--- config.mk ---
export PLATFORM = asap7
export DESIGN_NAME = apb_slave_bank
export DESIGN_NICKNAME = d
export VERILOG_FILES = /design/src/rtl/apb_slave_bank.sv
export SDC_FILE = /design/constraint.sdc
export NUM_CORES = 2
export LEC_CHECK = 0
export BUFFER_PORTS_ARGS = -buffer_cell BUFx2_ASAP7_75t_R
export CAP_MARGIN = 15
export CORE_MARGIN = 1
export CORE_UTILIZATION = 60
export CORNER = WC
export CTS_BUF_LIST = BUFx4_ASAP7_75t_R BUFx8_ASAP7_75t_R
export DETAILED_ROUTE_END_ITERATION = 10
export MAX_ROUTING_LAYER = M5
export PLACE_DENSITY = 0.84
export SLEW_MARGIN = 40
export SYNTH_ARGS = -nofsm -noshare
export SYNTH_HDL_FRONTEND = slang
export SYNTH_SLANG_ARGS = --single-unit
--- constraint.sdc ---
# times in ps, capacitances in fF
create_clock -name Pclk -period 822 [get_ports Pclk]
set_clock_uncertainty 20 [all_clocks]
set_input_delay 41.1 -clock Pclk [delete_from_list [all_inputs] [get_ports Pclk]]
set_output_delay 41.1 -clock Pclk [all_outputs]
set_load 1 [all_outputs]
--- src/rtl/apb_slave_bank.sv ---
`timescale 1ns/1ps
`default_nettype none
// ============================================================================
// Module      : apb_slave_bank
// Description : Bank of NUM_SLV APB3 completers, each a word-addressed memory
//               of DEPTH words. Adds WAIT_CYC wait states per access, returns
//               Pslverr for out-of-window accesses, raises a sticky protocol
//               violation flag and keeps saturating transfer counters.
// Revision    : 1.0 - initial release
// ============================================================================
module apb_slave_bank #(
  parameter int DATA_W   = 32,
  parameter int ADDR_W   = 32,
  parameter int NUM_SLV  = 3,
  parameter int DEPTH    = 16,
  parameter int OFFSET_W = 26,
  parameter int WAIT_CYC = 0,
  parameter int ERR_EN   = 1
) (
  input  logic               Pclk,
  input  logic               Hresetn,
  input  logic [NUM_SLV-1:0] Pselx,
  input  logic               Penable,
  input  logic               Pwrite,
  input  logic [ADDR_W-1:0]  Paddr,
  input  logic [DATA_W-1:0]  Pwdata,
  output logic [DATA_W-1:0]  Prdata,
  output logic               Pready,
  output logic               Pslverr,
  output logic               proto_err,
  output logic [15:0]        wr_count,
  output logic [15:0]        rd_count
);

  localparam int c_IDX_W = $clog2(DEPTH);
  localparam int c_SLV_W = (NUM_SLV > 1) ? $clog2(NUM_SLV) : 1;
  localparam logic [3:0] c_WAIT = 4'(WAIT_CYC);
  localparam logic [0:0] c_IDLE   = 1'b0;
  localparam logic [0:0] c_ACCESS = 1'b1;

  logic [0:0]         r_state;
  logic [3:0]         r_wait_cnt;
  logic [c_SLV_W-1:0] r_slv;
  logic [c_IDX_W-1:0] r_idx;
  logic               r_err;
  logic               r_write;
  logic [DATA_W-1:0]  r_wdata;
  logic [NUM_SLV-1:0] r_sel;
  logic [ADDR_W-1:0]  r_addr;
  logic [DATA_W-1:0]  r_prdata;
  logic               r_proto_err;
  logic [15:0]        r_wr_count;
  logic [15:0]        r_rd_count;
  logic [DATA_W-1:0]  r_mem [NUM_SLV][DEPTH];

  logic [c_SLV_W-1:0] w_slv;
  logic [c_IDX_W-1:0] w_idx;
  logic               w_oow;
  logic               w_err_now;
  logic               w_multi;
  logic               w_setup;
  logic               w_viol;
  logic               w_fire;
  logic               w_mem_we;

  // Out-of-window check covers only the offset bits above the word index;
  // a window exactly DEPTH words wide has no such bits.
  if (OFFSET_W > c_IDX_W + 2) begin : g_win
    assign w_oow = |Paddr[OFFSET_W-1:c_IDX_W+2];
  end else begin : g_nowin
    assign w_oow = 1'b0;
  end

  assign w_idx     = Paddr[c_IDX_W+1:2];
  assign w_err_now = w_oow && (ERR_EN != 0);
  assign w_multi   = |(Pselx & (Pselx - NUM_SLV'(1)));
  assign w_setup   = (|Pselx) && !Penable;
  // Any change of the bus while in the access phase aborts the transfer.
  assign w_viol    = !Penable || (Pselx != r_sel) || (Paddr != r_addr) ||
                     (Pwrite != r_write) || (Pwdata != r_wdata);
  assign w_fire    = (r_state == c_ACCESS) && !w_viol && (r_wait_cnt == 4'd0);
  assign w_mem_we  = w_fire && r_write && !r_err;

  assign Prdata    = r_prdata;
  assign Pready    = (r_state == c_ACCESS) && (r_wait_cnt == 4'd0);
  assign Pslverr   = Pready && r_err;
  assign proto_err = r_proto_err;
  assign wr_count  = r_wr_count;
  assign rd_count  = r_rd_count;

  // Lowest set select bit picks the completer when several are asserted.
  always_comb begin
    w_slv = '0;
    for (int i = NUM_SLV - 1; i >= 0; i--) begin
      if (Pselx[i]) w_slv = c_SLV_W'(i);
    end
  end

  // Transfer FSM: latch setup, count wait states, complete or abort.
  always_ff @(posedge Pclk or negedge Hresetn) begin
    if (!Hresetn) begin
      r_state     <= c_IDLE;
      r_wait_cnt  <= 4'd0;
      r_slv       <= '0;
      r_idx       <= '0;
      r_err       <= 1'b0;
      r_write     <= 1'b0;
      r_wdata     <= '0;
      r_sel       <= '0;
      r_addr      <= '0;
      r_prdata    <= '0;
      r_proto_err <= 1'b0;
      r_wr_count  <= 16'd0;
      r_rd_count  <= 16'd0;
    end else begin
      case (r_state)
        c_IDLE: begin
          if (w_setup) begin
            r_slv      <= w_slv;
            r_idx      <= w_idx;
            r_err      <= w_err_now;
            r_write    <= Pwrite;
            r_wdata    <= Pwdata;
            r_sel      <= Pselx;
            r_addr     <= Paddr;
            r_wait_cnt <= c_WAIT;
            r_state    <= c_ACCESS;
            if (!Pwrite) r_prdata <= w_err_now ? '0 : r_mem[w_slv][w_idx];
            if (w_multi) r_proto_err <= 1'b1;
          end else if (Penable) begin
            r_proto_err <= 1'b1;
          end
        end
        c_ACCESS: begin
          if (w_viol) begin
            r_proto_err <= 1'b1;
            r_state     <= c_IDLE;
          end else if (r_wait_cnt != 4'd0) begin
            r_wait_cnt <= r_wait_cnt - 4'd1;
          end else begin
            if (r_write) begin
              if (r_wr_count != 16'hFFFF) r_wr_count <= r_wr_count + 16'd1;
            end else begin
              if (r_rd_count != 16'hFFFF) r_rd_count <= r_rd_count + 16'd1;
            end
            r_state <= c_IDLE;
          end
        end
        default: r_state <= c_IDLE;
      endcase
    end
  end

  // Completer memories: written only by a completing, error-free write.
  always_ff @(posedge Pclk or negedge Hresetn) begin
    if (!Hresetn) begin
      for (int s = 0; s < NUM_SLV; s++) begin
        for (int d = 0; d < DEPTH; d++) begin
          r_mem[s][d] <= '0;
        end
      end
    end else if (w_mem_we) begin
      r_mem[r_slv][r_idx] <= r_wdata;
    end
  end

endmodule
`default_nettype wire
==> results.py <==
metrics = {
    "finish": {
        "n_antenna_cell": 0,
        "nFillCells": 9446,
        "multiInputGateArea_um2": 637,
        "seq_area_um2": 636,
        "layout_commonest_cell": "OA21x2",
        "drive_gt1_frac": 0.349,
        "most-common-layout-cells": "1712 x OA21x2, 1677 x DFFASRHQNx1, 1677 x TIEHIx1",
        "area_growth_pct": 13.7,
        "fin_nets": 11000,
        "finish.instance_area_mm2": 0.00156,
    },
    "global_routing": {
        "grt-ovfl-total": 0,
        "grt.total_usage": 0.248,
        "use_m3": 0.409,
        "grt-busiest-layer": "M2",
        "grt_max_degree": 87,
        "grt_pass1_vias": 92600,
        "grtUsagem4": 0.0612,
        "m2_usage": 0.411,
        "grt_pass1_wl_mm": 58.8,
    },
    "power_and_ir_drop": {
        "switching_share": 0.297,
        "internal-power_uw": 2820,
        "p_clk_frac": 0.417,
        "vdd_drop_max_mv": 1.53,
        "power.leakage_uw": 18.4,
        "combPwrFrac": 0.174,
        "powerDensity_mw_per_mm2": 2590,
        "p_sw_uw": 1200,
        "power_frac_seq": 0.409,
    },
    "worst_setup_path": {
        "cp_top_family": "simple AND/OR/NAND/NOR gates",
        "critPathArrivalTime_ps": 951,
        "cp_cell_sequence": "AO22x1 -> OR5x1 -> OR4x1 -> OR5x1 -> OR5x2 -> BUFx10 -> BUFx6f -> BUFx10 -> OA21x2 -> AOI21x1",
        "critPathKind": "flip-flop to flip-flop",
        "worst_setup_path_start_kind": "flip-flop",
        "crit_path_max_fanout": 49,
        "cp.required_ps": 928,
        "path_buf_inv": 3,
        "cp_slowest_cell": "DFFASRHQNx1",
        "cp-end-kind": "flip-flop",
        "slowest_delay_ps": 120,
    },
    "clocking": {
        "clk_path_buf_depth": 3,
        "clk-insertion-delay-late_ps": 179,
        "cts_made_buffers": 201,
        "clk_pin_slew_worst_paths_ps": 28,
        "cts_root_buf": "BUFx8",
        "clock-sinks": 1677,
        "cts_tree": "built",
        "htreeDepth": 4,
    },
    "sta": {
        "drv_slew": 0,
        "fin_tns_setup_ps": -5349,
        "setup_viol": 576,
        "fmax_mhz": 1180,
        "hold-worst-slack_ps": 19.6,
        "rsz0062_at_grt": "true",
        "fin_ws_ps": -22.8,
        "min_period_ps": 845,
        "timing.final.crit_share": 1.03,
        "hold_violations": 0,
        "relSlewSlack": 0.346,
        "tightest_slew_ps": 209,
    },
    "yosys": {
        "ys_async_sr_fraction": 1.00,
        "syn-cell-area_mm2": 0.00137,
        "ys_seq_area_frac": 0.464,
        "ys_seq_elements": 1677,
        "synth.distinct_cells": 43,
        "ys.flop_type": "DFFASRHQNx1",
        "ys_warn_count": 1,
        "syn_avg_cell_area_um2": 0.153,
        "syn_inst": 8953,
    },
    "drt": {
        "drtPass1Iterations": 5,
        "drc": 0,
        "wl_per_cell_um": 3.59,
        "antenna_left": 0,
        "via_per_inst": 9.46,
        "routed_wl_mm": 41.5,
        "vias": 109000,
        "first_iter_violations": 3905,
    },
    "floorplan": {
        "dieArea_mm2": 0.00248,
        "fp.dieH_um": 49.8,
        "row_count": 176,
        "initial_core_util": 0.604,
        "io_pins": 138,
        "coreArea_mm2": 0.00227,
        "die_w_um": 49.8,
    },
    "outcome": {
        "run_status": "finished with violations",
        "violations": "negative setup slack",
    },
    "placement": {
        "place_area_mm2": 0.00145,
        "globalplace.congestion": 0.753,
        "portBuffers": 137,
        "dp_hpwl_mm": 25.9,
    },
    "flow_run": {
        "cap_violations": 0,
    },
    "hold_path": {
        "hp-class": "primary input to async pin",
    },
}
[registers in the layout, summed over array words and instances (netlist names)]
register / count
Prdata: 32
proto_err: 1
r_addr: 29
r_err: 1
r_idx: 3
r_mem: 1536
r_sel: 3
r_slv: 2
r_state: 1
r_wait_cnt: 4
r_wdata: 32
r_write: 1
rd_count: 16
wr_count: 16
[metal layers]
| layer | vias to the layer above | share of wire | wire, µm |
|---|---|---|---|
| M5 | 0 | 0.053 | 2180 |
| M7 | - | 0 | 0 |
| M3 | 14200 | 0.51 | 21100 |
| M1 | 34200 | - | - |
| M4 | 1873 | 0.20 | 8370 |
| M6 | 0 | 0 | 0 |
| M2 | 59000 | 0.24 | 9790 |
[power by group through the flow]
stage	Sequential (µW)	Combinational, µW	Clock, µW
after floorplan	1680	403	0
after global placement	1680	535	0
after detailed placement	1680	594	0
after CTS	1650	625	1650
after global routing	1650	706	1730
final	1650	702	1680
[worst reg2reg max path: cells and delay by family (launching register included)]
family	cells	stage delay [ps]
AND/OR/NAND/NOR	4	314
flip-flops	1	120
buffers and inverters	3	202
AO/OA/AOI/OAI	3	138
[final timing paths]
check | from | to | slack (ps) | depth (start not counted)
max | r_addr[0] | r_mem[39] | -23 | 10
min | Hresetn | r_mem[434] | 20 | 6
max reg2reg | r_addr[0] | r_mem[39] | -23 | 10
min reg2reg | r_wait_cnt[3] | r_wait_cnt[3] | 67 | 1
max in group asynchronous | Hresetn | r_mem[713] | 335 | 11
min in group Pclk | Pwdata[2] | r_wdata[2] | 23 | 7
[synth_stat cells, types with 56 or more instances]
| cell | count | share of area |
|---|---|---|
| AND2x2 | 184 | 0.012 |
| AND3x1 | 461 | 0.029 |
| AO21x1 | 542 | 0.035 |
| AO22x1 | 82 | 0.0079 |
| AOI211x1 | 164 | 0.021 |
| AOI21x1 | 1574 | 0.13 |
| BUFx2 | 822 | 0.044 |
| BUFx3 | 122 | 0.0078 |
| BUFx4f | 119 | 0.010 |
| DFFASRHQNx1 | 1677 | 0.46 |
| INVx1 | 249 | 0.0080 |
| NAND2x1 | 263 | 0.017 |
| NOR2x1 | 105 | 0.0067 |
| OA211x2 | 226 | 0.019 |
| OA21x2 | 1712 | 0.13 |
| OAI21x1 | 56 | 0.0048 |
| OR3x1 | 180 | 0.011 |
[cell type report]
type | instances | share of cell area
clock inverters | 26 | 0.00189
well taps | 441 | 0.00826
multi-input cells | 5954 | 0.409
flip-flops and latches | 1677 | 0.408
clock buffers | 337 | 0.0343
inverters | 249 | 0.00713
tie cells | 1677 | 0.0471
repair buffers | 1176 | 0.0843
[per-stage QoR]
stage,worst slack [ps],util,total power [µW],std cells
final,-22.8,0.687,4030,11500
after global routing,-7.12,0.687,4080,11500
after CTS,12.4,0.677,3930,11400
after detailed placement,23.6,0.641,2280,10700
after global placement,24.2,0.629,2220,10600
after floorplan,132,-,2080,10600
[timing repair]
item / in CTS / in global routing
hold buffers: 343 / 0
endpoints found under the hold margin: 640 / 0
setup buffers: 0 / 24
setup endpoints to repair: 0 / 695
[cell families (layout without fill, tap and decap cells)]
family / count (synthesis) / count (layout) / share of synthesized area
AND/OR/NAND/NOR: 1406 / 1407 / 0.0940
AO/OA/AOI/OAI: 4503 / 4503 / 0.366
flip-flops: 1677 / 1677 / 0.464
adder cells (fa/ha/maj): 1 / 1 / 0.0000958
buffers and inverters: 1322 / 1788 / 0.0712
other: 1 / 1677 / 0.0000319
XOR/XNOR: 43 / 43 / 0.00509
Note: power is estimated with default switching activity, not from simulation.
